File: config.mk
export PLATFORM = ihp-sg13g2
export DESIGN_NAME = psc_trigger_tx_multi
export DESIGN_NICKNAME = d
export VERILOG_FILES = /design/src/rtl/psc_trigger_tx_multi.sv
export SDC_FILE = /design/constraint.sdc
export NUM_CORES = 1
export LEC_CHECK = 0
export BUFFER_PORTS_ARGS = -buffer_cell sg13g2_buf_2
export CAP_MARGIN = 0
export CORE_UTILIZATION = 50
export CTS_CLUSTER_DIAMETER = 80
export DETAILED_ROUTE_END_ITERATION = 12
export PLACE_DENSITY = 0.81
export SKIP_CTS_REPAIR_TIMING = 1
export SLEW_MARGIN = 20
export SYNTH_ARGS = -nofsm -noshare
export SYNTH_HDL_FRONTEND = slang
export SYNTH_SLANG_ARGS = --single-unit
File: constraint.sdc
create_clock -name clk -period 1.72 [get_ports clk]
set_clock_uncertainty 0.1 [all_clocks]
set_input_delay 0.258 -clock clk [delete_from_list [all_inputs] [get_ports clk]]
set_output_delay 0.258 -clock clk [all_outputs]
set_load 0.02 [all_outputs]
File: src/rtl/psc_trigger_tx_multi.sv
// -----------------------------------------------------------------------------
// psc_trigger_tx_multi
//
// Multi-channel power-supply trigger transmitter. Every channel continuously
// sends 4-byte CRC-protected frames on its own serial line; a frame is marked
// "trigger" when that channel's EVR trigger edge arrived before the frame
// boundary. Bit and frame timing come from clock enables on the single clk.
//
// Ports
//   clk          system clock
//   reset        synchronous, active-low; clears all state
//   evr_trigger  [N_CH] asynchronous trigger inputs
//   psc_output   [N_CH] serial frame lines, idle high
//   frame_start  one-clk pulse when bit 0 of a frame starts on all lines
//   bit_strobe   one-clk pulse at the start of every bit time
//   trig_sent    [N_CH] one-clk pulse with frame_start for trigger frames
//   overrun      [N_CH] sticky: a trigger was lost while one was pending
//
// Frame (transmitted byte order, each byte as start 0, data LSB first, stop 1):
//   HEADER, {seq, type}, channel index, CRC-8 (poly 0x07, init 0) of bytes 0..2
//   followed by GAP_BITS idle-high bit times.
// -----------------------------------------------------------------------------
module psc_trigger_tx_multi #(
  parameter int          N_CH     = 4,
  parameter int          BIT_DIV  = 5,
  parameter int          GAP_BITS = 10,
  parameter logic [7:0]  HEADER   = 8'hA5,
  parameter bit          TRIG_INV = 1'b1
) (
  input  logic            clk,
  input  logic            reset,
  input  logic [N_CH-1:0] evr_trigger,
  output logic [N_CH-1:0] psc_output,
  output logic            frame_start,
  output logic            bit_strobe,
  output logic [N_CH-1:0] trig_sent,
  output logic [N_CH-1:0] overrun
);

  localparam int FRAME_BITS = 40;
  localparam int TOTAL_BITS = FRAME_BITS + GAP_BITS;
  localparam int DIV_W      = $clog2(BIT_DIV);
  localparam int IDX_W      = $clog2(TOTAL_BITS);

  localparam logic [DIV_W-1:0] DIV_LAST = DIV_W'(BIT_DIV - 1);
  localparam logic [IDX_W-1:0] IDX_LAST = IDX_W'(TOTAL_BITS - 1);
  localparam logic [IDX_W-1:0] IDX_GAP  = IDX_W'(FRAME_BITS);
  // Raw synchroniser reset value is the inactive input level, so leaving
  // reset never manufactures a trigger edge.
  localparam logic [N_CH-1:0] IDLE_RAW  = {N_CH{TRIG_INV}};

  // One byte of CRC-8, polynomial 0x07, MSB first.
  function automatic logic [7:0] crc8(input logic [7:0] crc_in, input logic [7:0] data);
    logic [7:0] c;
    c = crc_in ^ data;
    for (int j = 0; j < 8; j++) begin
      c = c[7] ? ({c[6:0], 1'b0} ^ 8'h07) : {c[6:0], 1'b0};
    end
    return c;
  endfunction

  // Whole frame as a 40-bit vector; bit k is the k-th bit put on the line.
  function automatic logic [39:0] build_frame(input logic [3:0] seq, input logic is_trig,
                                              input logic [7:0] ch);
    logic [7:0]  bytes [4];
    logic [39:0] bits;
    bytes[0] = HEADER;
    bytes[1] = {seq, 3'b000, is_trig};
    bytes[2] = ch;
    bytes[3] = crc8(crc8(crc8(8'h00, bytes[0]), bytes[1]), bytes[2]);
    for (int k = 0; k < 4; k++) begin
      bits[10*k +: 10] = {1'b1, bytes[k], 1'b0};
    end
    return bits;
  endfunction

  // Shared timing: active_q is low only until the first edge after reset.
  logic                   active_q, active_d;
  logic [DIV_W-1:0]       div_q, div_d;
  logic [IDX_W-1:0]       idx_q, idx_d;
  logic                   fs_q, fs_d;
  logic                   strobe_q, strobe_d;

  // Per-channel trigger path and transmit state.
  logic [N_CH-1:0]        sync1_q, sync1_d;
  logic [N_CH-1:0]        sync2_q, sync2_d;
  logic [N_CH-1:0]        level_q, level_d;
  logic [N_CH-1:0]        edge_q, edge_d;
  logic [N_CH-1:0]        pending_q, pending_d;
  logic [N_CH-1:0]        overrun_q, overrun_d;
  logic [N_CH-1:0]        trig_q, trig_d;
  logic [N_CH-1:0]        psc_q, psc_d;
  logic [N_CH-1:0][3:0]   seq_q, seq_d;
  logic [N_CH-1:0][39:0]  frame_q, frame_d;

  always_comb begin
    // NOTE: every _d signal gets a default before any branch, so no path
    // through this block leaves one unassigned and no latch is inferred.
    sync1_d   = evr_trigger;
    sync2_d   = sync1_q;
    level_d   = sync2_q ^ IDLE_RAW;
    edge_d    = level_d & ~level_q;
    active_d  = 1'b1;
    div_d     = div_q;
    idx_d     = idx_q;
    fs_d      = 1'b0;
    strobe_d  = 1'b0;
    pending_d = pending_q;
    overrun_d = overrun_q;
    seq_d     = seq_q;
    frame_d   = frame_q;
    trig_d    = '0;
    psc_d     = '1;

    if (!active_q) begin
      // First edge out of reset starts frame 0 at bit 0.
      div_d    = '0;
      idx_d    = '0;
      fs_d     = 1'b1;
      strobe_d = 1'b1;
    end else if (div_q == DIV_LAST) begin
      div_d    = '0;
      strobe_d = 1'b1;
      if (idx_q == IDX_LAST) begin
        idx_d = '0;
        fs_d  = 1'b1;
      end else begin
        idx_d = idx_q + 1'b1;
      end
    end else begin
      div_d = div_q + 1'b1;
    end

    for (int i = 0; i < N_CH; i++) begin
      if (fs_d) begin
        // Latch frame type from pending; an edge arriving in this same cycle
        // re-arms pending for the following frame instead of being lost.
        frame_d[i]   = build_frame(seq_q[i], pending_q[i], 8'(i));
        trig_d[i]    = pending_q[i];
        pending_d[i] = edge_q[i];
        if (pending_q[i]) begin
          seq_d[i] = seq_q[i] + 4'd1;
        end
      end else if (edge_q[i]) begin
        if (pending_q[i]) begin
          overrun_d[i] = 1'b1;
        end
        pending_d[i] = 1'b1;
      end
      psc_d[i] = (idx_d < IDX_GAP) ? frame_d[i][idx_d[5:0]] : 1'b1;
    end
  end

  always_ff @(posedge clk) begin
    // NOTE: sequential state uses non-blocking assignments so every flop
    // samples the pre-edge value of the others.
    if (!reset) begin
      active_q  <= 1'b0;
      div_q     <= '0;
      idx_q     <= '0;
      fs_q      <= 1'b0;
      strobe_q  <= 1'b0;
      sync1_q   <= IDLE_RAW;
      sync2_q   <= IDLE_RAW;
      level_q   <= '0;
      edge_q    <= '0;
      pending_q <= '0;
      overrun_q <= '0;
      trig_q    <= '0;
      psc_q     <= '1;
      seq_q     <= '0;
      // NOTE: the frame store is reset with everything else; it is only
      // N_CH x 40 flops and keeps the post-reset state fully defined.
      frame_q   <= '0;
    end else begin
      active_q  <= active_d;
      div_q     <= div_d;
      idx_q     <= idx_d;
      fs_q      <= fs_d;
      strobe_q  <= strobe_d;
      sync1_q   <= sync1_d;
      sync2_q   <= sync2_d;
      level_q   <= level_d;
      edge_q    <= edge_d;
      pending_q <= pending_d;
      overrun_q <= overrun_d;
      trig_q    <= trig_d;
      psc_q     <= psc_d;
      seq_q     <= seq_d;
      frame_q   <= frame_d;
    end
  end

  assign psc_output  = psc_q;
  assign frame_start = fs_q;
  assign bit_strobe  = strobe_q;
  assign trig_sent   = trig_q;
  assign overrun     = overrun_q;

endmodule

==> flow_summary.toml, run 1 <==
[drt]
first_iter_violations = 694
drt_wl_total_um = 37300
metal3_length_um = 15700
vias = 8668
ant_nets = 0
first_pass_iters = 5
drt-metal2-wl_um = 19200
via_per_inst = 5.71
wl_per_cell_um = 24.6
drcViolationCount = 0
wl_metal4_um = 2360

[floorplanning]
die_area_um2 = 54200
die_w_um = 233
io_pins = 20
num_rows = 51
core_um2 = 38000
initial_core_util_pct = 51.4
tap_cells = 0
die_h_um = 233

[synth]
synth_comb_area_leader = "simple AND/OR/NAND/NOR gates"
synth.area.top_cells = "dfrbpq_1, mux2_1, and2_1, nand2_1, a21oi_1"
yosysWarnings = 1
synth-compound-area-share_pct = 9.69
synth_cell_types = 35
synthTopCellsByCount = "dfrbpq_1, nand2_1, and2_1"
syn_avg_cell_area_um2 = 17.5
syn_inst = 1116
synth-simple-area-share_pct = 18.8
synth_mux_area_share_pct = 5.24
synth-seq-cells = 220
synth_top_cell_by_area = "dfrbpq_1"
synth_xor_area_share_pct = 4.08
netlist.area_leader.share_pct = 55.1
synth_most_common_cell = "dfrbpq_1"
ys.flop_type = "dfrbpq_1"
ys_seq_area_share_pct = 55.1
syn_area_um2 = 19600

[outcome]
violations = "negative setup slack"
status = "complete, but fails checks"

[timing]
setup_viol_count_final = 4
fin_ws_ns = -0.123
fin_crit_ns = 1.84
max_freq_ghz = 0.542
rsz0062_at_grt = "true"
hold_slack_ns = 0.0718
worstMarginPinSlew_ns = 0.292
hold_viol = 0
tns_ns = -0.357
slew_violations = 0
fin_crit_sh_pct = 107
slew_headroom_pct = 88.4
drv_fanout = 0

[global_route]
grt_usage_pct = 8.95
grt_pass1_wl_um = 58100
grt_pass1_vias = 8721
antenna_found_initial = 0
overflow = 0
grt_max_degree = 9

[clock_network]
tritoncts = "built"
cts_made_buffers = 33
cts_buffer_depth = 3
cts-root-buf = "buf_8"
clkTransAtPathRegs_ns = 0.03
htreeDepth = 2
clock-sinks = 220
clock_latency_ns = 0.31

[placed_design]
gp_congestion = 0.567
dpl_cell_area_um2 = 22300
io_buffers = 19
dp_hpwl_um = 28400
placed_cells = 1453

[worst_setup_path]
crit_fanout = 8
path_class = "reg -> reg"
end_kind = "flip-flop"
r2r_end = "psc_output[1]"
ff2ff_setup_slack_ns = -0.12
r2r_cells = 12
cp-start-kind = "flip-flop"
reg2reg_from = "div_q[2]"
arrival_ns = 1.92
required_ns = 1.80

[min_path]
hp-class = "in -> reg"
min_from = "reset"
min_to = "frame_q[3]"
whs_path_depth = 3

[finish]
fin_nets = 1523
num_antenna_cells = 0
design_area_um2 = 24300
area_growth_pct = 24.2
final_layout_size_suffix_gt1_share_pct = 11.3
instances_no_fill = 1517

[pwr]
powerDensity_nw_per_um2 = 476
ir_drop_v = 0.00887
finalPower_mw = 11.6
power.leakage_nw = 1020

[flow_run]
maxCapViolations = 0
-- cell usage in the layout, fill, tap and decap left out, types with 30 or more instances in the layout --
cell type / Yosys / final
mux2_1: 46 / 45
xnor2_1: 31 / 31
nor3_1: 41 / 41
a221oi_1: 30 / 30
buf_16: 0 / 30
buf_8: 2 / 31
nand3_1: 39 / 39
nand2_1: 94 / 88
nor2_1: 75 / 71
buf_2: 39 / 59
o21ai_1: 70 / 70
a21oi_1: 72 / 68
dfrbpq_1: 220 / 218
inv_1: 67 / 67
tiehi: 1 / 220
and2_1: 88 / 84
buf_1: 55 / 152
-- worst max-delay path by stage --
| stage | startpoint | endpoint | slack, ns | cells past startpoint |
|---|---|---|---|---|
| 3_5_place_dp | div_q[2] | psc_output[3] | -0.17 | 11 |
| 4_1_cts | div_q[2] | psc_output[3] | -0.18 | 11 |
| 6_report | div_q[2] | psc_output[1] | -0.12 | 12 |
| 3_3_place_gp | div_q[2] | psc_output[3] | -0.07 | 10 |
| 5_1_grt | div_q[2] | psc_output[2] | -0.18 | 12 |
| 2_1_floorplan | div_q[1] | psc_output[3] | 0.03 | 12 |
-- layout make-up --
cell class / instances / area (um2)
clock inverters: 2 / 14.5
repair buffers: 257 / 2610
tie cells: 220 / 1600
inverters: 69 / 379
flip-flops and latches: 220 / 10800
fillers: 1812 / 13700
clock buffers: 33 / 1390
multi-input cells: 716 / 7510
-- per-layer routing --
layer   part of all wire, %  vias up  track usage [%]
Metal1                    -     4492                -
Metal2                   51     3820             22.4
Metal3                   42      346             13.7
Metal4                  6.3       10            0.739
Metal5                 0.23        -                0
-- power breakdown --
group	total, mW	switching [mW]	internal [mW]
combinational	0.477	0.287	0.190
sequential	7.09	0.0490	7.04
clock	4.01	1.44	2.57
-- sequential cells by signal (all words and copies together), names as in the netlist --
signal and cells:
overrun 4, sync2_q 4, bit_strobe 1, psc_output 4, idx_q 6, pending_q 4
div_q 3, level_q 4, seq_q 16, sync1_q 4, frame_start 1, active_q 1
trig_sent 4, frame_q 160, edge_q 4
-- per-stage QoR --
step	util, %	setup WS, ns
final	63.9	-0.123
after global routing	63.9	-0.176
after CTS	62.3	-0.179
after detailed placement	58.6	-0.172
after global placement	58.6	-0.0725
after floorplan	-	0.0286
-- logic make-up (layout without fill, tap and decap cells) --
logic type	after synthesis	count (layout)
AND/OR/NAND/NOR	423	423
XOR/XNOR	55	55
multiplexers	51	51
other	1	220
flip-flops	220	220
AO/OA/AOI/OAI	187	187
buffers and inverters	179	361
-- critical path, stage by stage, from the launching register on --
cell	delay, ns
dfrbpq_2	0.20
buf_8	0.08
nand2_2	0.05
nor3_2	0.19
buf_2	0.14
mux2_1	0.20
buf_8	0.11
buf_4	0.10
a21oi_1	0.10
a21oi_1	0.09
a221oi_1	0.23
nor3_1	0.08
o21ai_1	0.04
Power figures use the tool's default switching activity.
==> run 2, diff against run 1 <==
--- a/config.mk
+++ b/config.mk
@@ -10,7 +10,7 @@
 export CORE_UTILIZATION = 50
 export CTS_CLUSTER_DIAMETER = 80
 export DETAILED_ROUTE_END_ITERATION = 12
-export PLACE_DENSITY = 0.81
+export PLACE_DENSITY = 0.78
 export SKIP_CTS_REPAIR_TIMING = 1
 export SLEW_MARGIN = 20
 export SYNTH_ARGS = -nofsm -noshare
==> constraint.sdc (replaced) <==
create_clock -name clk -period 2.1 [get_ports clk]
set_clock_uncertainty 0.1 [all_clocks]
set_input_delay 0.315 -clock clk [delete_from_list [all_inputs] [get_ports clk]]
set_output_delay 0.315 -clock clk [all_outputs]
set_load 0.02 [all_outputs]
==> run 2 against run 1 <==
Effect of this change: the run now ends clean; global-route usage is 0.39 points lower; register-to-register slack improved by 0.20 ns; via count fell by 5.4%; sequential cell count is the same; die area stayed put; critical endpoint unchanged.
==> flow_summary.toml, run 2 (same netlist as run 1, synthesis figures left out) <==
[placed_design]
placed_cells = 1383
dpl_cell_area_um2 = 21400
io_buffers = 19
dp_hpwl_um = 26800
gp_congestion = 0.518

[worst_setup_path]
crit_family = "simple AND/OR/NAND/NOR gates"
arrival_ns = 2.09
cp_num_buf_inv = 0
crit_fanout = 6
path_class = "reg -> reg"
critical-path-slowest-cell = "nor4_1"
required_ns = 2.17
cp-start-kind = "flip-flop"
reg2reg_from = "div_q[1]"
slowest_delay_ns = 0.30
startpoint = "div_q[1]"
worstPathCellList = "or2_1 > nor4_2 > and3_1 > xnor2_1 > nor2_2 > nor4_1 > nor3_1 > o21ai_1"
end_kind = "flip-flop"

[floorplanning]
core_um2 = 38000
io_pins = 20
num_rows = 51
die_h_um = 233
tap_cells = 0
die_w_um = 233
die_area_um2 = 54200
initial_core_util_pct = 51.4

[timing]
hold_slack_ns = 0.0760
setup_viol_count_final = 0
fin_crit_sh_pct = 96.4
slew_violations = 0
max_freq_ghz = 0.494
drv_fanout = 0
fin_crit_ns = 2.02
slew_headroom_pct = 86.0
worstMarginPinSlew_ns = 0.350
hold_viol = 0
tns_ns = 0
rsz0062_at_grt = "false"

[drt]
first_iter_violations = 538
via_per_inst = 5.78
first_pass_iters = 5
drcViolationCount = 0
wl_per_cell_um = 24.6
drt_wl_total_um = 35000
ant_nets = 0
vias = 8204

[global_route]
overflow = 0
antenna_found_initial = 0
grt_max_degree = 9
grt_usage_pct = 8.57
grt_pass1_vias = 8424
grt_pass1_wl_um = 55600

[finish]
area_growth_pct = 16.9
final_layout_size_suffix_gt1_share_pct = 6.76
multi_input_area_um2 = 7390
fin_nets = 1427
fill_cells = 1960
num_antenna_cells = 0
design_area_um2 = 22900
top_regs = "frame_q (160), seq_q (16), idx_q (6)"
largest_reg_flops = 160
instances_no_fill = 1420
final_cell_mix = "dfrbpq_1, tiehi, buf_1"
seqCellArea_um2 = 10800
top_register = "frame_q"

[outcome]
status = "completed"

[pwr]
p_switching_mw = 1.42
pwr-share-clk_pct = 34.8
internal_power_mw = 7.98
switching_share_pct = 15.1
ir_drop_v = 0.0102
power.leakage_nw = 1070
combPwrFrac_pct = 3.5
finalPower_mw = 9.40
powerDensity_nw_per_um2 = 411
pwr-share-seq_pct = 61.7

[clock_network]
htreeDepth = 2
clock-sinks = 220
cts_made_buffers = 33
tritoncts = "built"
clkTransAtPathRegs_ns = 0.03
clock_latency_ns = 0.31
cts_buffer_depth = 3
cts-root-buf = "buf_8"

[min_path]
hp-class = "in -> reg"
min_from = "evr_trigger[3]"

[flow_run]
maxCapViolations = 0
## run 2: cell types whose count changed in the layout (fill, tap and decap cells not counted), sizes merged
cell / previous run / this run
buf: 286 / 194
inv: 71 / 70
dlygate4sd3: 4 / 0
## run 2: path summary, 6_finish.rpt
check	end	slack, ns	cells past startpoint
min	sync1_q[3]	0.08	2
max	psc_output[1]	0.08	8
min reg2reg	edge_q[3]	0.13	1
max reg2reg	psc_output[1]	0.08	8
## run 2: layout make-up
class	count	share of cell area, %
clock inverters	1	0.0476
repair buffers	161	5.77
tie cells	220	6.98
clock buffers	33	6.07
multi-input cells	716	32.3
flip-flops and latches	220	47.1
inverters	69	1.66
## run 2: routing by layer
metal	share of wire [%]	wire length [um]	up-vias	track usage (%)
Metal4	5.3	1870	2	0.345
Metal3	42	14800	293	13.1
Metal2	52	18300	3620	21.7
Metal1	-	-	4289	-
Metal5	0.046	16	-	0
## run 2: through the flow
step	util, %	setup slack, ns
after global placement	56.3	0.109
after CTS	60.0	0.0717
final	60.1	0.0756
after detailed placement	56.3	0.0974
after global routing	60.1	0.00348
after floorplan	-	0.371
## run 2: power by group through the flow
stage	combinational [mW]	sequential (mW)	clock, mW
floorplan	0.237	5.83	0
global placement	0.309	5.84	0
detailed placement	0.316	5.85	0
CTS	0.318	5.80	3.30
global route	0.367	5.81	3.45
finish	0.327	5.80	3.27
==> run 3, diff against run 2 <==
--- a/config.mk
+++ b/config.mk
@@ -5,13 +5,15 @@
 export SDC_FILE = /design/constraint.sdc
 export NUM_CORES = 1
 export LEC_CHECK = 0
+export ABC_AREA = 1
 export BUFFER_PORTS_ARGS = -buffer_cell sg13g2_buf_2
 export CAP_MARGIN = 0
 export CORE_UTILIZATION = 50
 export CTS_CLUSTER_DIAMETER = 80
 export DETAILED_ROUTE_END_ITERATION = 12
-export PLACE_DENSITY = 0.78
+export PLACE_DENSITY = 0.79
 export SKIP_CTS_REPAIR_TIMING = 1
+export SKIP_LAST_GASP = 1
 export SLEW_MARGIN = 20
 export SYNTH_ARGS = -nofsm -noshare
 export SYNTH_HDL_FRONTEND = slang
==> run 3 against run 2 <==
Effect of this change: sequential power about the same; critical path depth up 9; global-route usage down 0.20 points; non-clock buffer count rose by 18; critical path type unchanged; highest routed layer unchanged.
==> flow_summary.toml, run 3 <==
[outcome]
status = "completed"

[synth]
synth-seq-cells = 220
netlist.area_leader.share_pct = 56.4
synth_top_cell_by_area = "dfrbpq_1"
ys.flop_type = "dfrbpq_1"
synth_most_common_cell = "nand2_1"
syn_area_um2 = 19100
synth_cell_types = 29
yosysWarnings = 1
syn_avg_cell_area_um2 = 15.5
syn_inst = 1233
ys_seq_area_share_pct = 56.4
synth.area.top_cells = "dfrbpq_1, nand2_1, nor2_1, a21oi_1, nand3_1"
synthTopCellsByCount = "nand2_1, dfrbpq_1, nor2_1"

[worst_setup_path]
worstPathCellList = "nor2_2 > nand3_1 > buf_4 > nor2_2 > nand2_2 > nand3_1 > buf_4 > buf_1 > nand2_1 > nand3_1 > nand3_1 > nand2_1 > nor2b_1 > nor2_1 > nand2_1 > nand2_1 > nand2_1"
cp-start-kind = "flip-flop"
end_kind = "flip-flop"
arrival_ns = 2.00
path_class = "reg -> reg"
slowest_delay_ns = 0.19
ff2ff_setup_slack_ns = 0.17
critical-path-slowest-cell = "dfrbpq_1"
r2r_end = "psc_output[0]"
reg2reg_from = "div_q[0]"
crit_fanout = 7
endpoint = "psc_output[0]"
r2r_cells = 17
cpMostUsedCell = "nand2_1"
startpoint = "div_q[0]"
required_ns = 2.17

[drt]
vias = 8402
first_iter_violations = 411
ant_nets = 0
wl_per_cell_um = 21.3
drcViolationCount = 0
first_pass_iters = 4
via_per_inst = 5.32
drt_wl_total_um = 33700

[clock_network]
tritoncts = "built"
clock_latency_ns = 0.30
clock-sinks = 220
cts-root-buf = "buf_8"
cts_buffer_depth = 3
htreeDepth = 2
cts_made_buffers = 33
clkTransAtPathRegs_ns = 0.03

[timing]
fin_ws_ns = 0.173
setup_viol_count_final = 0
hold_viol = 0
slew_headroom_pct = 89.2
max_freq_ghz = 0.519
fin_crit_ns = 1.93
worstMarginPinSlew_ns = 0.271
slew_violations = 0
rsz0062_at_grt = "true"
drv_fanout = 0
fin_crit_sh_pct = 91.8
hold_slack_ns = 0.0696

[floorplanning]
die_h_um = 231
die_w_um = 231
core_um2 = 37600
io_pins = 20
initial_core_util_pct = 50.9
die_area_um2 = 53200
tap_cells = 0
num_rows = 51

[global_route]
use_metal2_pct = 21.4
metal3_usage_pct = 12.8
grt_pass1_vias = 8558
grt_util_metal4_pct = 0.163
grt_max_degree = 9
overflow = 0
gr-max-usage-layer = "Metal2"
antenna_found_initial = 0
grt_usage_pct = 8.36
grt_pass1_wl_um = 54300

[finish]
area_growth_pct = 20.0
instances_no_fill = 1580
largest_reg_flops = 160
top_register = "frame_q"
top_regs = "frame_q (160), seq_q (16), idx_q (6)"
final_common_cell = "nand2_1"
design_area_um2 = 22900
final_cell_mix = "nand2_1, dfrbpq_1, tiehi"
final_layout_size_suffix_gt1_share_pct = 7.72
fin_nets = 1587
fill_cells = 1937
num_antenna_cells = 0

[placed_design]
placed_cells = 1535
place_ws_ns = 0.128
dp_hpwl_um = 25600
gp_congestion = 0.452
dpl_cell_area_um2 = 21400
io_buffers = 19

[flow_run]
maxCapViolations = 0

[pwr]
ir_drop_v = 0.00623
finalPower_mw = 9.39
power.leakage_nw = 1040
powerDensity_nw_per_um2 = 409

[min_path]
hp-class = "in -> reg"
==> run 3: cell types whose count changed after synthesis, moves of 31 or more <==
cell     before  now
nand3_1      39   91
a21oi_1      72  110
nand2_1      94  224
mux2_1       46    0
nor2_1       75  175
and2_1       88   17
inv_1        67   98
==> run 3: stage by stage <==
| stage | setup TNS, ns | util [%] |
|---|---|---|
| global placement | 0 | 57.0 |
| CTS | 0 | 60.8 |
| finish | 0 | 61.1 |
| global route | -0.0324 | 61.1 |
| detailed placement | 0 | 57.0 |
| floorplan | 0 | - |
==> run 3: final cells by class <==
class / count / area [um2] / area share, %
Clock inverter: 1 / 10.9 / 0.0474
Multi-Input combinational cell: 826 / 7030 / 30.6
Inverter: 101 / 559 / 2.44
Sequential cell: 220 / 10800 / 47.0
Timing Repair Buffer: 179 / 1580 / 6.90
Clock buffer: 33 / 1390 / 6.05
Tie cell: 220 / 1600 / 6.96
==> run 3: layer usage <==
| layer | share of wire (%) | wire (um) |
|---|---|---|
| Metal2 | 54 | 18000 |
| Metal3 | 42 | 14300 |
| Metal4 | 3.9 | 1330 |
| Metal5 | 0.0059 | 2 |
==> run 3: cell families after synthesis <==
group           after synthesis  synth area share (%)
flops                       220                  56.4
other cells                   1                0.0379
compound gates              175                  8.39
simple gates                619                  25.9
buf+inv                     186                  6.93
xor+xnor                     32                  2.43
==> run 3: critical path, delay by kind of cell (launching register included) <==
family	cells	cell delay (ns)
and+or+nand+nor	14	1.12
buffers and inverters	3	0.38
DFF	1	0.19
==> run 3: where the power goes <==
part | total [mW] | internal, mW | switching [mW]
registers | 5.79 | 5.77 | 0.0230
logic | 0.323 | 0.101 | 0.222
clock network | 3.27 | 2.10 | 1.16
==> run 3: worst min path at each step <==
stage                   startpoint    endpoint  slack, ns  depth (start not counted)
finish              evr_trigger[3]  sync1_q[3]       0.07                          2
CTS                 evr_trigger[3]  sync1_q[3]       0.05                          2
global placement        level_q[2]   edge_q[2]       0.12                          1
detailed placement      level_q[3]   edge_q[3]       0.13                          1
global route        evr_trigger[3]  sync1_q[3]       0.04                          2
floorplan               level_q[0]   edge_q[0]       0.12                          1
